## src/rtl/clock_text_renderer.sv

```systemverilog
// clock_text_renderer
// Keeps an HH:MM:SS time of day and renders it as an 8-character "HH:MM:SS"
// text box on the VGA raster. Pixel coordinates become glyph ROM addresses
// {char_code[6:0], row[3:0]}; the ROM row byte returned one cycle later is
// turned into a registered text_on pixel. x/y -> text_on latency is 3 cycles.
//
// Ports:
//   clk, reset            clock, synchronous active-high reset
//   tick_1hz              one-cycle pulse, advances time by one second
//   set_en, set_hh/mm/ss  load a new time (out-of-range fields load as 0)
//   video_on, x, y        raster position and active-video qualifier
//   rom_addr              registered glyph ROM address
//   rom_data              glyph ROM row, bit 7 = leftmost pixel
//   text_on               registered lit-glyph pixel
//   hh, mm, ss            current time of day
//
// Build option: define COLON_BLINK_EN to blank the colons on odd seconds.
module clock_text_renderer #(
  parameter int unsigned X0          = 256,
  parameter int unsigned Y0          = 16,
  parameter int unsigned SCALE_SHIFT = 1
) (
  input  logic        clk,
  input  logic        reset,
  input  logic        tick_1hz,
  input  logic        set_en,
  input  logic [4:0]  set_hh,
  input  logic [5:0]  set_mm,
  input  logic [5:0]  set_ss,
  input  logic        video_on,
  input  logic [9:0]  x,
  input  logic [9:0]  y,
  output logic [10:0] rom_addr,
  input  logic [7:0]  rom_data,
  output logic        text_on,
  output logic [4:0]  hh,
  output logic [5:0]  mm,
  output logic [5:0]  ss
);

  localparam int unsigned BOX_W = 64 << SCALE_SHIFT;
  localparam int unsigned BOX_H = 16 << SCALE_SHIFT;
  localparam logic [10:0] X_LO  = 11'(X0);
  localparam logic [10:0] X_HI  = 11'(X0 + BOX_W);
  localparam logic [10:0] Y_LO  = 11'(Y0);
  localparam logic [10:0] Y_HI  = 11'(Y0 + BOX_H);

  localparam logic [6:0] CODE_DIGIT0 = 7'h30;
  localparam logic [6:0] CODE_COLON  = 7'h3A;

  // Split 0..59 into {tens[2:0], units[3:0]} with compares and one subtract.
  function automatic logic [6:0] split_bcd(input logic [5:0] v);
    logic [2:0] tens;
    logic [5:0] sub;
    if (v >= 6'd50) begin
      tens = 3'd5; sub = 6'd50;
    end else if (v >= 6'd40) begin
      tens = 3'd4; sub = 6'd40;
    end else if (v >= 6'd30) begin
      tens = 3'd3; sub = 6'd30;
    end else if (v >= 6'd20) begin
      tens = 3'd2; sub = 6'd20;
    end else if (v >= 6'd10) begin
      tens = 3'd1; sub = 6'd10;
    end else begin
      tens = 3'd0; sub = 6'd0;
    end
    return {tens, 4'(v - sub)};
  endfunction

  // Time of day; a load wins over a tick in the same cycle.
  always_ff @(posedge clk) begin
    if (reset) begin
      hh <= 5'd0;
      mm <= 6'd0;
      ss <= 6'd0;
    end else if (set_en) begin
      hh <= (set_hh > 5'd23) ? 5'd0 : set_hh;
      mm <= (set_mm > 6'd59) ? 6'd0 : set_mm;
      ss <= (set_ss > 6'd59) ? 6'd0 : set_ss;
    end else if (tick_1hz) begin
      if (ss == 6'd59) begin
        ss <= 6'd0;
        if (mm == 6'd59) begin
          mm <= 6'd0;
          hh <= (hh == 5'd23) ? 5'd0 : hh + 5'd1;
        end else begin
          mm <= mm + 6'd1;
        end
      end else begin
        ss <= ss + 6'd1;
      end
    end
  end

  // Box-relative coordinates and glyph cell decode.
  logic [9:0] dx, dy;
  logic [5:0] fx;
  logic [3:0] row;
  logic [2:0] char_idx, col;
  logic       in_box;

  assign dx  = x - 10'(X0);
  assign dy  = y - 10'(Y0);
  assign fx  = 6'(dx >> SCALE_SHIFT);
  assign row = 4'(dy >> SCALE_SHIFT);
  assign col = fx[2:0];

  assign in_box = video_on &&
                  ({1'b0, x} >= X_LO) && ({1'b0, x} < X_HI) &&
                  ({1'b0, y} >= Y_LO) && ({1'b0, y} < Y_HI);

  // Outside the box the character index clamps to 0; the address still moves.
  assign char_idx = in_box ? fx[5:3] : 3'd0;

  logic [6:0] hh_bcd, mm_bcd, ss_bcd;
  logic [6:0] colon_code;
  logic [6:0] char_code;

  assign hh_bcd = split_bcd({1'b0, hh});
  assign mm_bcd = split_bcd(mm);
  assign ss_bcd = split_bcd(ss);

`ifdef COLON_BLINK_EN
  // Code 0x20 reads as a blank row from the ROM, so colons vanish on odd seconds.
  assign colon_code = ss[0] ? 7'h20 : CODE_COLON;
`else
  assign colon_code = CODE_COLON;
`endif

  // Character code for the "HH:MM:SS" string position.
  always_comb begin
    char_code = colon_code;
    case (char_idx)
      3'd0:    char_code = CODE_DIGIT0 + 7'(hh_bcd[6:4]);
      3'd1:    char_code = CODE_DIGIT0 + 7'(hh_bcd[3:0]);
      3'd3:    char_code = CODE_DIGIT0 + 7'(mm_bcd[6:4]);
      3'd4:    char_code = CODE_DIGIT0 + 7'(mm_bcd[3:0]);
      3'd6:    char_code = CODE_DIGIT0 + 7'(ss_bcd[6:4]);
      3'd7:    char_code = CODE_DIGIT0 + 7'(ss_bcd[3:0]);
      default: char_code = colon_code;
    endcase
  end

  // Three-stage pixel pipeline: address, ROM wait, bit select.
  logic       in_box_d1, in_box_d2;
  logic [2:0] col_d1, col_d2;

  always_ff @(posedge clk) begin
    if (reset) begin
      rom_addr  <= 11'd0;
      in_box_d1 <= 1'b0;
      col_d1    <= 3'd0;
      in_box_d2 <= 1'b0;
      col_d2    <= 3'd0;
      text_on   <= 1'b0;
    end else begin
      rom_addr  <= {char_code, row};
      in_box_d1 <= in_box;
      col_d1    <= col;
      in_box_d2 <= in_box_d1;
      col_d2    <= col_d1;
      text_on   <= in_box_d2 & rom_data[3'd7 - col_d2];
    end
  end

endmodule

```

## config.mk

```make
export PLATFORM = asap7
export DESIGN_NAME = clock_text_renderer
export DESIGN_NICKNAME = d
export VERILOG_FILES = /design/src/rtl/clock_text_renderer.sv
export SDC_FILE = /design/constraint.sdc
export NUM_CORES = 1
export LEC_CHECK = 0
export BUFFER_PORTS_ARGS = -buffer_cell BUFx4_ASAP7_75t_R
export CAP_MARGIN = 25
export CORE_MARGIN = 1.2
export CORE_UTILIZATION = 40
export CORNER = TC
export CTS_BUF_LIST = BUFx16f_ASAP7_75t_R
export CTS_CLUSTER_DIAMETER = 10
export DETAILED_ROUTE_END_ITERATION = 12
export PLACE_DENSITY = 0.65
export SLEW_MARGIN = 5
export SYNTH_ARGS = -nofsm -noshare
export SYNTH_HDL_FRONTEND = slang
export SYNTH_SLANG_ARGS = --single-unit
```

## constraint.sdc

```tcl
# times in ps, capacitances in fF
create_clock -name clk -period 575 [get_ports clk]
set_clock_uncertainty 20 [all_clocks]
set_input_delay 57.5 -clock clk [delete_from_list [all_inputs] [get_ports clk]]
set_output_delay 57.5 -clock clk [all_outputs]
set_load 1 [all_outputs]
```

# --- Yosys cells after proc, flatten, opt, wreduce, memory -nomap -nowiden ---
# Cells that the tools add are included.
classes:
  eq_ne: 8
  reduce_logical: 10
  order_cmp: 21
  mux: 45
  n_addsub: 15
  n_bitwise: 1
ops:
  columns: ["cell", "n"]
  rows:
  - ["6-bit two-way mux", 9]
  - ["4-bit two-way mux", 13]
  - ["7-bit one-hot mux with 6 select lines", 1]
  - ["5-bit two-way mux", 6]
  - ["6-bit by 5-bit >= comparator with 1-bit output (second input constant)", 4]
  - ["6-bit >= comparator (second input constant)", 4]
  - ["6-bit by 3-bit adder with 7-bit output (first input constant)", 3]
  - ["6-bit by 4-bit adder with 7-bit output (first input constant)", 3]
  - ["3-bit two-way mux", 5]
  - ["6-bit by 1-bit adder with 6-bit output (second input constant)", 2]
  - ["6-bit == test (second input constant)", 2]
  - ["6-bit by 4-bit >= comparator with 1-bit output (second input constant)", 2]
  - ["6-bit greater-than comparator (second input constant)", 2]
  - ["2-bit two-way mux", 6]
  - ["4-bit subtractor", 3]
  - ["10-bit by 5-bit >= comparator with 1-bit output (second input constant)", 1]
  - ["10-bit by 9-bit >= comparator with 1-bit output (second input constant)", 1]
  - ["5-bit >= comparator (second input constant)", 2]
  - ["10-bit by 6-bit less-than comparator with 1-bit output (second input constant)", 1]
  - ["10-bit by 9-bit less-than comparator with 1-bit output (second input constant)", 1]
  - ["3-bit == test (second input constant)", 3]
  - ["7-bit by 1-bit subtractor with 7-bit output (second input constant)", 1]
  - ["2-bit nonzero test", 3]
  - ["5-bit by 1-bit adder with 5-bit output (second input constant)", 1]
  - ["15 further kinds", 21]
word_totals:
  elab_cells: 109
  reg_bits: 37

# --- Logic depth before layout (Yosys ltp) ---
# Gate-level depths: netlist of the first run.
logic_depth:
  depth_word: 9
  mapped_depth: 8

# --- Worst setup path after synthesis of the first run ---
# OpenSTA, ideal clock, no wires.
synth_timing:
  path_kind: "input to register"
  startpoint: "input y[7]"
  endpoint: "register rom_addr[5]"
  path_buffers: 0
  path_slack_ps: 276.1
  t_arrival_ps: 272.7
  setup_time_ps: 6.2
  t_required_ps: 548.8
  stages: 6
  path_cell_list: "OR4x1 OR5x1 OR3x1 AO221x1 OR3x1 OA31x2"
synth_between:
  elab_chain_cells: 6
  word_cells_on_any_way: 12
  classes_between: "order compare: 2; eq/ne: 5; mux: 2; reduce/logical: 3"
synth_lines:
  columns: ["item", "line", "text"]
  rows:
  - ["from (decl)", "32", "input logic [9:0] y,"]
  - ["10-bit by 5-bit >= comparator with 1-bit output", "111", "({1'b0, y} >= Y_LO) && ({1'b0, y} < Y_HI);"]
  - ["1-bit logical AND", "110", "({1'b0, x} >= X_LO) && ({1'b0, x} < X_HI) &&"]
  - ["1-bit logical AND (*)", "111", null]
  - ["3-bit two-way mux (*)", "114", "assign char_idx = in_box ? fx[5:3] : 3'd0;"]
  - ["3-bit == test, or another cell as far along", "134", "case (char_idx)"]
  - ["7-bit one-hot mux with 6 select lines (*)", "134", null]
  - ["to (signal assigned)", "158", "rom_addr <= {char_code, row};"]
  - ["to (decl)", "33", "output logic [10:0] rom_addr,"]
# Mark *: on every way between the ends. The rest lies on a longest branch, timed or not.
# A chain may end at the register's enable or synchronous reset.

# --- Final worst setup path of the first run ---
layout_timing:
  startpoint: "register ss[5]"
  endpoint: "register rom_addr[5]"
layout_between:
  elab_chain_cells: 9
  word_cells_on_any_way: 19
  classes_between: "add/sub: 3; order compare: 5; mux: 11"
layout_lines:
  columns: ["item", "line", "text"]
  rows:
  - ["from (decl)", "38", "output logic [5:0] ss"]
  - ["from (signal assigned)", "80", "ss <= (set_ss > 6'd59) ? 6'd0 : set_ss;"]
  - ["from (signal assigned)", "91", "ss <= ss + 6'd1;"]
  - ["6-bit by 4-bit >= comparator with 1-bit output", "63", "end else if (v >= 6'd10) begin"]
  - ["4-bit two-way mux", "63", null]
  - ["4-bit two-way mux", "61", "end else if (v >= 6'd20) begin"]
  - ["4-bit two-way mux", "59", "end else if (v >= 6'd30) begin"]
  - ["4-bit two-way mux", "57", "end else if (v >= 6'd40) begin"]
  - ["4-bit two-way mux", "55", "if (v >= 6'd50) begin"]
  - ["4-bit subtractor", "68", "return {tens, 4'(v - sub)};"]
  - ["6-bit by 4-bit adder with 7-bit output", "140", "3'd7: char_code = CODE_DIGIT0 + 7'(ss_bcd[3:0]);"]
  - ["7-bit one-hot mux with 6 select lines (*)", "134", null]
# Marks and branches as above.

==> results of run 1 <==
==> kinds of logic (layout without fill, tap and decap cells) <==
group,Yosys count,after routing,share of synthesized area
DFF,35,35,0.2443
xor gates and xnor gates,1,1,0.003839
other,1,1,0.001047
buffers and inverters,78,132,0.1040
and+or+nand+nor,149,149,0.3358
AOI/OAI and AO/OA,107,107,0.3079
adders and majority gates,1,1,0.003141
==> per-layer routing <==
metal / track usage / vias up
M7: 0 / -
M6: 0 / 0
M5: 0.02681 / 0
M4: 0.01621 / 44
M3: 0.1393 / 201
M2: 0.1695 / 1857
M1: - / 1422
==> critical path: cells and delay by family (launching register included) <==
kind                   cells  cell delay (ps)
DFF                        1              102
AOI/OAI and AO/OA          4              123
and+or+nand+nor            1               25
buffers and inverters      1               66
==> cell usage after synthesis, drive strengths merged (2+ instances only) <==
master / instances
OR5: 2
OR2: 5
NAND3: 3
OA21: 28
AO221: 6
NOR2: 26
OR4: 10
AND2: 18
AO211: 2
AO21: 21
INV: 49
OR3: 19
BUF: 29
DFFHQN: 35
OA31: 5
AO32: 11
AOI21: 7
NOR3: 4
AO22: 4
OAI21: 3
OA211: 14
NAND2: 25
AND3: 21
AOI221: 2
AND4: 15
==> cell type report <==
| class | instances | share of cell area |
|---|---|---|
| Tap cell | 74 | 0.04208 |
| Clock inverter | 3 | 0.004549 |
| Sequential cell | 35 | 0.1990 |
| Timing Repair Buffer | 75 | 0.1493 |
| Clock buffer | 5 | 0.03128 |
| Tie cell | 1 | 0.0008530 |
| Multi-Input combinational cell | 258 | 0.5300 |
| Inverter | 49 | 0.04293 |
==> power groups by stage <==
stage	Combinational [mW]	Clock, mW	Sequential [mW]
5_1_grt	0.0521	0.0983	0.0837
6_report	0.0496	0.0948	0.0834
3_5_place_dp	0.0496	0	0.0849
2_1_floorplan	0.0388	0	0.0797
3_3_place_gp	0.0494	0	0.0848
4_1_cts	0.0498	0.0956	0.0833
==> worst min path at each step <==
stage / end / slack, ps / cells after the start / from
after global placement: in_box_d2$_SDFF_PP0_ / 29 / 1 / in_box_d1$_SDFF_PP0_
after detailed placement: in_box_d2$_SDFF_PP0_ / 29 / 1 / in_box_d1$_SDFF_PP0_
final: rom_addr[3]$_SDFF_PP0_ / 20 / 2 / y[4]
after global routing: rom_addr[3]$_SDFF_PP0_ / 19 / 2 / y[4]
after floorplan: col_d2[0]$_SDFF_PP0_ / 29 / 1 / col_d1[0]$_SDFF_PP0_
after CTS: rom_addr[3]$_SDFF_PP0_ / 19 / 2 / y[4]
==> cell usage in the layout (no fill, tap or decap), types with 2 or more instances in the layout <==
master    instances
INVx1            45
AO22x1            4
AOI21x1           7
NOR2x1           26
AO32x1           11
OA31x2            5
OR2x2             5
INVx2             5
NAND2x1          25
AOI221x1          2
OR3x1            19
AND4x1           14
AO211x2           2
AO221x1           5
OA211x2          14
OR4x1             9
BUFx4            75
OAI21x1           3
DFFHQNx1         35
BUFx16f           5
OA21x2           28
AND3x1           21
NOR3x1            4
AND2x2           18
NAND3x1           3
OR5x1             2
AO21x1           21
==> registers in the layout, indices dropped and copies added, names as in the netlist <==
name / flops
ss: 6
text_on: 1
in_box_d2: 1
rom_addr: 9
col_d2: 3
hh: 5
col_d1: 3
mm: 6
in_box_d1: 1
==> through the flow <==
step | utilization | area, um^2 | setup slack, ps | total power, mW
floorplan | - | 41.77 | 276.1 | 0.1185
global placement | 0.4875 | 49.44 | 231.2 | 0.1342
detailed placement | 0.4875 | 49.44 | 230.7 | 0.1344
CTS | 0.5056 | 51.28 | 230.1 | 0.2287
global route | 0.5056 | 51.28 | 219.7 | 0.2342
finish | 0.5056 | 51.28 | 229.7 | 0.2278
==> flow_summary_export.csv, run 1 <==
group,metric,value,unit
clock_network,clock-sinks,35,
timing,hold_viol,0,
routing,post_drt_wl_per_cell,1.942,um
worst_setup_path,crit_start,"ss[5]$_SDFFE_PP0P_",
power_and_ir_drop,p_leak,47.24,nW
flow_run,maxCapViolations,0,
timing,hold_ws,19.92,ps
clock_network,cts_setup_buffers,0,
timing,slew_headroom,0.5511,
logic_synthesis,synthFlopType,"DFFHQNx1",
clock_network,numCtsBuffers,5,
worst_setup_path,r2r_end,"rom_addr[5]$_SDFF_PP0_",
global_routing,grt_pass1_wl,1.567,mm
logic_synthesis,ys_ff_latch,35,
power_and_ir_drop,peakVddDrop,0.002497,V
global_routing,grt_pass1_vias,3291,
worst_setup_path,cp_max_fo,15,
routing,drtIter0Drc,94,
worst_setup_path,end_kind,"flop",
floorplan,row_count,37,
routing,drt-m2-wl,394,um
logic_synthesis,synth-async-reset-ratio,0,
logic_synthesis,yosysSeqAreaShare,0.2443,
final_layout,synthToLayoutAreaGrowth,22.76,%
final_layout,seq_area,10.21,um^2
outcome,outcome,"completed",
floorplan,die_x,12.62,um
placement,dp_hpwl,738.4,um
routing,wl_m4,70,um
min_path,hp-class,"input port to flop",
worst_setup_path,endpoint,"rom_addr[5]$_SDFF_PP0_",
worst_setup_path,criticalPathCategory,"flop to flop",
routing,viasPerCell,7.048,
power_and_ir_drop,pwr-share-comb,0.218,
clock_network,cts_root_buf,"BUFx16f",
power_and_ir_drop,power.density,4442,nW/um^2
logic_synthesis,netlist_top_cells_area,"DFFHQNx1 (24%), OA21x2 (6.8%), NOR2x1 (5.4%), NAND2x1 (5.2%), BUFx2 (4.7%)",
routing,dr.max_layer_used,"M5",
final_layout,final_nets,475,
logic_synthesis,avgSynthCellArea,0.1123,um^2
timing,final_max_slew_viol_count,0,
floorplan,die_h,12.62,um
power_and_ir_drop,p_sw_frac,0.2714,
worst_setup_path,critPathMaxStageDelay,102,ps
timing,finalCriticalPeriod,345.3,ps
clock_network,ctsResizeCount,0,
worst_setup_path,r2r_setup_slack,230,ps
floorplan,initial_core_util,0.4119,
worst_setup_path,cp.arrival,359,ps
logic_synthesis,yosys_warnings,1,
clock_network,clock_latency,40,ps
routing,wl,971,um
final_layout,multi_input_area,27.18,um^2
worst_setup_path,cp_common_cell,"OA21x2",
routing,firstDrtPassIters,4,
timing,worstMarginPinSlew,143.6,ps
global_routing,grt_max_degree,21,
final_layout,final_layout_size_suffix_gt1_frac,0.3873,
logic_synthesis,yosys.area.top_type_share,0.2443,
timing,finalSetupTns,0,ps
power_and_ir_drop,switchingPower,0.06181,mW
floorplan,ios,79,
routing,drc,0,
clock_network,cts.path.max_buffers,2,
final_layout,stdcell_count,500,
logic_synthesis,syn_area,41.77,um^2
worst_setup_path,slowest_stage,"DFFHQNx1",
placement,post-place-cells,492,
worst_setup_path,worstSetupStartpointType,"flop",
worst_setup_path,crit_path_cell_trace,"INVx1, OA211x2, OR2x2, OA21x2, OA21x2, OA31x2",
routing,wl_m3,461,um
timing,min_period_over_period,0.6005,
routing,vias,3524,
global_routing,grt_util_all_layers,0.07234,
floorplan,dieArea,159.2,um^2
placement,gp_congestion,0.5632,
timing,fmax,2896,MHz
floorplan,core,101.4,um^2
placement,portBuffers,75,
worst_setup_path,required,589,ps
timing,finalSetupViolations,0,
clock_network,cts_tree,"built",
logic_synthesis,syn_nets,422,
timing,rsz0062_at_grt,"false",
power_and_ir_drop,power_frac_seq,0.366,
routing,ant_nets,0,
logic_synthesis,netlist-cell-type-count,38,
power_and_ir_drop,p_int,0.1659,mW
logic_synthesis,netlist_instances,372,
power_and_ir_drop,p_clk_frac,0.416,
clock_network,clk_pin_slew,10,ps
worst_setup_path,reg2reg_depth,6,
final_layout,fill_cells,584,
logic_synthesis,post-synth-top-area-cell,"DFFHQNx1",
clock_network,ctsHoldBuffers,0,
clock_network,h-tree-depth,2,
final_layout,diodes,0,
global_routing,grt_overflow,0,
worst_setup_path,r2r_start,"ss[5]$_SDFFE_PP0P_",
(Power assumes the default switching activity.)
==> run 2, diff against run 1 <==
ABC_AREA = 1   (was unset)
clock period = 360 ps   (was 575 ps; I/O delays follow)
==> run 2 against run 1 <==
  * Cell count increased by 2.8%
  * Synthesized area increased by 2.0%
  * Sequential share of layout area decreased by 0.63 points
  * Power is 71% higher
  * Count of clock-buffer cells in the layout unchanged
  * Hold slack got worse by 16 ps
  * Largest cell class unchanged
  * Largest power group unchanged
==> flow_summary_export.csv, run 2 <==
group,metric,value,unit
final_layout,final_nets,489,
worst_setup_path,required,368,ps
worst_setup_path,cp_max_fo,11,
final_layout,stdcell_count,514,
flow_run,maxCapViolations,0,
power_and_ir_drop,p_clk_frac,0.392,
final_layout,synthToLayoutAreaGrowth,24.30,%
logic_synthesis,yosys.area.top_type_share,0.2396,
logic_synthesis,synthFlopType,"DFFHQNx1",
final_layout,seq_area,10.21,um^2
clock_network,ctsResizeCount,0,
logic_synthesis,synth_most_common_cell,"NAND2x1",
floorplan,initial_core_util,0.4157,
clock_network,h-tree-depth,2,
routing,drc,0,
power_and_ir_drop,power.density,7357,nW/um^2
timing,worstMarginPinSlew,157.5,ps
routing,firstDrtPassIters,4,
global_routing,grt_max_degree,24,
clock_network,clk_pin_slew,11,ps
logic_synthesis,synth_commonest_cells,"NAND2x1 (40), INVx1 (37), DFFHQNx1 (35), NOR2x1 (35), OA21x2 (32)",
logic_synthesis,ys_ff_latch,35,
clock_network,cts_root_buf,"BUFx16f",
worst_setup_path,cp_common_cell,"NAND2x2",
power_and_ir_drop,switchingPower,0.1145,mW
clock_network,cts_tree,"built",
clock_network,cts_setup_buffers,0,
placement,portBuffers,75,
timing,finalCriticalPeriod,319.1,ps
routing,drtIter0Drc,108,
power_and_ir_drop,total_power,0.3896,mW
timing,rsz0062_at_grt,"false",
final_layout,final_util,0.5166,
final_layout,layout_common_cells,"BUFx4 (75), NAND2x1 (40), INVx1 (37)",
timing,fmax,3134,MHz
floorplan,die_h,12.72,um
min_path,hp-class,"input port to flop",
placement,gp_congestion,0.5564,
timing,slew_headroom,0.5077,
logic_synthesis,netlist_instances,368,
logic_synthesis,yosysSeqAreaShare,0.2396,
final_layout,diodes,0,
logic_synthesis,syn_nets,418,
routing,vias,3153,
final_layout,fin_area,52.95,um^2
routing,drt-m2-wl,368,um
worst_setup_path,cpLargestDelayFamily,"simple AND/OR/NAND/NOR gates",
floorplan,die_x,12.72,um
routing,ant_nets,0,
clock_network,clock-sinks,35,
routing,post_drt_wl_per_cell,1.696,um
worst_setup_path,end_kind,"flop",
logic_synthesis,synth-async-reset-ratio,0,
timing,hold_viol,0,
global_routing,grt_overflow,0,
timing,final_max_slew_viol_count,0,
clock_network,numCtsBuffers,5,
power_and_ir_drop,p_leak,48.69,nW
worst_setup_path,critPathMaxStageDelay,86,ps
global_routing,grt_busiest_layer,"M2",
worst_setup_path,crit_path_cell_trace,"INVx8, NAND2x2, NOR2x2, NAND2x2, AND2x4, NOR2x2, AND2x4, NAND2x2, AO21x1, AND3x1",
floorplan,ios,79,
timing,hold_ws,3.816,ps
worst_setup_path,cp.arrival,327,ps
final_layout,largest_reg_flops,9,
timing,min_period_over_period,0.8864,
routing,wl_m4,56,um
worst_setup_path,criticalPathCategory,"flop to flop",
logic_synthesis,netlist-cell-type-count,39,
final_layout,final_common_cell,"BUFx4",
floorplan,core,102.5,um^2
placement,dpl-instance-area,51.04,um^2
routing,wl_m3,401,um
power_and_ir_drop,p_int,0.2750,mW
worst_setup_path,crit_buf_inv,1,
routing,wl,872,um
global_routing,gr-usage-m2,0.1501,
global_routing,use_m4,0.01629,
clock_network,cts.path.max_buffers,2,
placement,pre_cts_ws,36.68,ps
logic_synthesis,avgSynthCellArea,0.1158,um^2
global_routing,grt_pass1_wl,1.421,mm
final_layout,reg.largest.list,"rom_addr x9, mm x6, ss x6",
logic_synthesis,netlist_top_cells_area,"DFFHQNx1 (24%), NAND2x1 (8.2%), OA21x2 (7.7%), NOR2x1 (7.2%), AO21x1 (4.5%)",
power_and_ir_drop,power_frac_seq,0.339,
global_routing,grt_pass1_vias,3097,
routing,viasPerCell,6.134,
floorplan,row_count,37,
timing,final.setup.worst_slack,40.90,ps
floorplan,dieArea,161.8,um^2
worst_setup_path,worstSetupStartpointType,"flop",
clock_network,clock_latency,41,ps
placement,dp_hpwl,711.9,um
power_and_ir_drop,peakVddDrop,0.002542,V
worst_setup_path,slowest_stage,"DFFHQNx1",
placement,post-place-cells,505,
logic_synthesis,yosys_warnings,1,
global_routing,grtUsagem3,0.1295,
timing,finalSetupTns,0,ps
final_layout,multi_input_area,27.22,um^2
power_and_ir_drop,p_sw_frac,0.2940,
logic_synthesis,syn_area,42.60,um^2
final_layout,largest_register,"rom_addr",
final_layout,fill_cells,514,
outcome,outcome,"completed",
power_and_ir_drop,pwr-share-comb,0.269,
final_layout,final_layout_size_suffix_gt1_frac,0.4205,
logic_synthesis,post-synth-top-area-cell,"DFFHQNx1",
timing,finalSetupViolations,0,
global_routing,grt_util_all_layers,0.06595,
-- run 2: cell count changes after synthesis, sizes merged, moves of 6 or more --
cell   before  now
AND4       15    3
AO221       6    0
OR4        10    2
NAND3       3   10
AOI21       7   16
OR3        19    3
AND3       21   15
BUF        29   16
NAND2      25   48
INV        49   61
OA211      14    3
OAI21       3   15
NOR2       26   40
-- run 2: per-layer routing --
layer / share of wire / up-vias
M1: - / 1343
M2: 0.42 / 1612
M3: 0.46 / 153
M4: 0.064 / 45
M5: 0.052 / 0
M6: 0 / 0
M7: 0 / -
-- run 2: kinds of logic (layout without fill, tap and decap cells) --
| family | count (synthesis) | count (layout) | share of synthesized area |
|---|---|---|---|
| AO/OA/AOI/OAI | 104 | 104 | 0.2659 |
| XOR/XNOR | 5 | 5 | 0.01951 |
| flip-flops | 35 | 35 | 0.2396 |
| AND/OR/NAND/NOR | 146 | 146 | 0.3535 |
| buffers and inverters | 77 | 149 | 0.1205 |
| other | 1 | 1 | 0.001027 |
-- run 2: power by group through the flow --
stage	clock network, mW	registers, mW	logic, mW
after floorplan	0	0.131	0.0807
after global routing	0.159	0.132	0.110
final	0.153	0.132	0.105
after detailed placement	0	0.135	0.105
after global placement	0	0.134	0.105
after CTS	0.155	0.132	0.106
-- run 2: repair_timing --
action | CTS | global route
endpoints found under the setup margin | 0 | 0
endpoints found under the hold margin | 1 | 0
hold buffers | 1 | 0
-- run 2: area by class of cell --
class                      count  share of cell area
inverter                      61             0.06443
tie                            1           0.0008260
multi-input combinational    255              0.5140
clock buffer                   5             0.03029
timing repair buffer          80              0.1525
tap                           74             0.04075
sequential                    35              0.1927
clock inverter                 3            0.004405
-- run 2: worst reg2reg max path: cells and delay by family, from the launching register on --
family | cells | stage delay (ps)
AO/OA/AOI/OAI | 1 | 18
AND/OR/NAND/NOR | 8 | 166
flip-flops | 1 | 86
buffers and inverters | 1 | 17
-- run 2: final timing paths --
| path | cells after the start | endpoint | startpoint | slack, ps |
|---|---|---|---|---|
| hold reg to reg | 1 | col_d2[2]$_SDFF_PP0_ | col_d1[2]$_SDFF_PP0_ | 29 |
| setup / recovery | 10 | hh[0]$_SDFFE_PP0P_ | ss[1]$_SDFFE_PP0P_ | 41 |
| hold / removal | 2 | rom_addr[1]$_SDFF_PP0_ | y[2] | 4 |
| setup reg to reg | 10 | hh[0]$_SDFFE_PP0P_ | ss[1]$_SDFFE_PP0P_ | 41 |
==> run 3, diff against run 2 <==
CORE_ASPECT_RATIO = 1.1   (was unset)
==> run 3 against run 2 <==
  * Sequential share of layout area about the same
  * Hold slack better by 0.75 ps
  * Sequential cell count unchanged
  * Critical path depth unchanged
  * Global-route usage up 0.11 points
  * Combinational power about the same
  * Largest cell class unchanged
  * Largest power group unchanged
  * Highest routed layer unchanged
==> flow_summary_export.csv, run 3 (synthesis results as in run 2) <==
group,metric,value,unit
floorplan,row_count,39,
clock_network,ctsResizeCount,0,
final_layout,final_common_cell,"BUFx4",
worst_setup_path,reg2reg_depth,10,
timing,finalSetupViolations,0,
worst_setup_path,cp.arrival,327,ps
final_layout,stdcell_count,517,
routing,post_drt_wl_per_cell,1.681,um
routing,drc,0,
routing,viasPerCell,6.106,
clock_network,cts.path.max_buffers,2,
placement,gp_congestion,0.5758,
min_path,hold_start,"y[3]",
timing,hold_viol,0,
final_layout,largest_reg_flops,9,
timing,finalSetupTns,0,ps
placement,dp_hpwl,712.4,um
timing,slew_headroom,0.5180,
placement,portBuffers,75,
timing,hold_ws,4.569,ps
power_and_ir_drop,power.density,7370,nW/um^2
routing,wl_m3,417,um
flow_run,maxCapViolations,0,
final_layout,final_util,0.5154,
worst_setup_path,crit_path_cell_trace,"INVx8, NAND2x2, NOR2x2, NAND2x2, AND2x4, NOR2x2, AND2x4, NAND2x2, AO21x1, AND3x1",
power_and_ir_drop,p_leak,48.67,nW
floorplan,initial_core_util,0.4139,
timing,rsz0062_at_grt,"false",
worst_setup_path,slowest_stage,"DFFHQNx1",
routing,wl,869,um
worst_setup_path,r2r_setup_slack,41,ps
timing,finalCriticalPeriod,319.1,ps
routing,drtIter0Drc,90,
worst_setup_path,endpoint,"hh[0]$_SDFFE_PP0P_",
worst_setup_path,crit_start,"ss[1]$_SDFFE_PP0P_",
worst_setup_path,criticalPathCategory,"flop to flop",
worst_setup_path,required,368,ps
final_layout,largest_register,"rom_addr",
power_and_ir_drop,peakVddDrop,0.002520,V
final_layout,synthToLayoutAreaGrowth,24.50,%
floorplan,dieArea,161.8,um^2
floorplan,core,102.9,um^2
timing,fmax,3134,MHz
routing,ant_nets,0,
worst_setup_path,r2r_start,"ss[1]$_SDFFE_PP0P_",
floorplan,ios,79,
routing,vias,3157,
global_routing,grt_util_all_layers,0.06704,
power_and_ir_drop,total_power,0.3909,mW
clock_network,clock_latency,41,ps
worst_setup_path,worstSetupStartpointType,"flop",
routing,firstDrtPassIters,3,
global_routing,grt_max_degree,24,
worst_setup_path,cp_max_fo,11,
worst_setup_path,r2r_end,"hh[0]$_SDFFE_PP0P_",
clock_network,h-tree-depth,2,
final_layout,reg.largest.list,"rom_addr x9, mm x6, ss x6",
clock_network,clk_pin_slew,11,ps
outcome,outcome,"completed",
final_layout,fin_area,53.04,um^2
worst_setup_path,end_kind,"flop",
timing,worstMarginPinSlew,154.2,ps
clock_network,clock-sinks,35,
worst_setup_path,cp_common_cell,"NAND2x2",
clock_network,cts_tree,"built",
final_layout,diodes,0,
placement,dpl-instance-area,51.13,um^2
global_routing,grt_pass1_vias,3094,
final_layout,layout_common_cells,"BUFx4 (75), NAND2x1 (40), INVx1 (37)",
clock_network,numCtsBuffers,5,
placement,pre_cts_ws,37.14,ps
final_layout,fill_cells,571,
global_routing,grt_overflow,0,
timing,final.setup.worst_slack,40.87,ps
routing,wl_m4,64,um
final_layout,final_nets,488,
clock_network,cts_root_buf,"BUFx16f",
min_path,hp-class,"input port to flop",
timing,min_period_over_period,0.8865,
floorplan,die_x,12.24,um
floorplan,die_h,13.22,um
final_layout,final_layout_size_suffix_gt1_frac,0.4191,
routing,drt-m2-wl,345,um
worst_setup_path,critPathMaxStageDelay,87,ps
timing,final_max_slew_viol_count,0,
placement,post-place-cells,508,
global_routing,grt_pass1_wl,1.440,mm
==> run 3: final cells by class <==
cell class | count | area (um^2) | area share
multi-input cells | 255 | 27.22 | 0.5132
flip-flops and latches | 35 | 10.21 | 0.1924
repair buffers | 79 | 8.048 | 0.1517
inverters | 61 | 3.412 | 0.06432
well taps | 78 | 2.274 | 0.04288
clock buffers | 5 | 1.604 | 0.03024
clock inverters | 3 | 0.2333 | 0.004398
tie cells | 1 | 0.04374 | 0.0008246
==> run 3: per-layer routing <==
| layer | vias to the layer above | part of all wire | global-route usage |
|---|---|---|---|
| M5 | 0 | 0.048 | 0.02420 |
| M7 | - | 0 | 0 |
| M4 | 48 | 0.074 | 0.01776 |
| M2 | 1615 | 0.40 | 0.1507 |
| M1 | 1342 | - | - |
| M6 | 0 | 0 | 0 |
| M3 | 152 | 0.48 | 0.1333 |
==> run 3: repair_timing <==
item,4_1_cts,5_1_grt
hold buffers,1,0
setup buffers,0,0
endpoints found under the hold margin,1,0
==> run 3: where the power goes <==
group / internal, mW / switching (mW) / leakage, nW
Sequential: 0.123 / 0.00934 / 7.87
Clock: 0.0993 / 0.0550 / 2.81
Combinational: 0.0528 / 0.0515 / 38.0
Total: 0.275 / 0.116 / 48.7
==> run 3: worst max-delay path, delay by kind of cell (launching register included) <==
family	cells	cell delay, ps
AND/OR/NAND/NOR	8	162
flip-flops	1	87
buffers and inverters	1	17
AO/OA/AOI/OAI	1	17
==> run 3: how the worst min path moves through the flow <==
stage,slack [ps],depth (start not counted),end
after detailed placement,29,1,col_d2[2]$_SDFF_PP0_
after floorplan,13,1,rom_addr[3]$_SDFF_PP0_
final,5,2,rom_addr[2]$_SDFF_PP0_
after global routing,4,2,rom_addr[2]$_SDFF_PP0_
after CTS,4,2,rom_addr[2]$_SDFF_PP0_
after global placement,29,1,col_d2[0]$_SDFF_PP0_
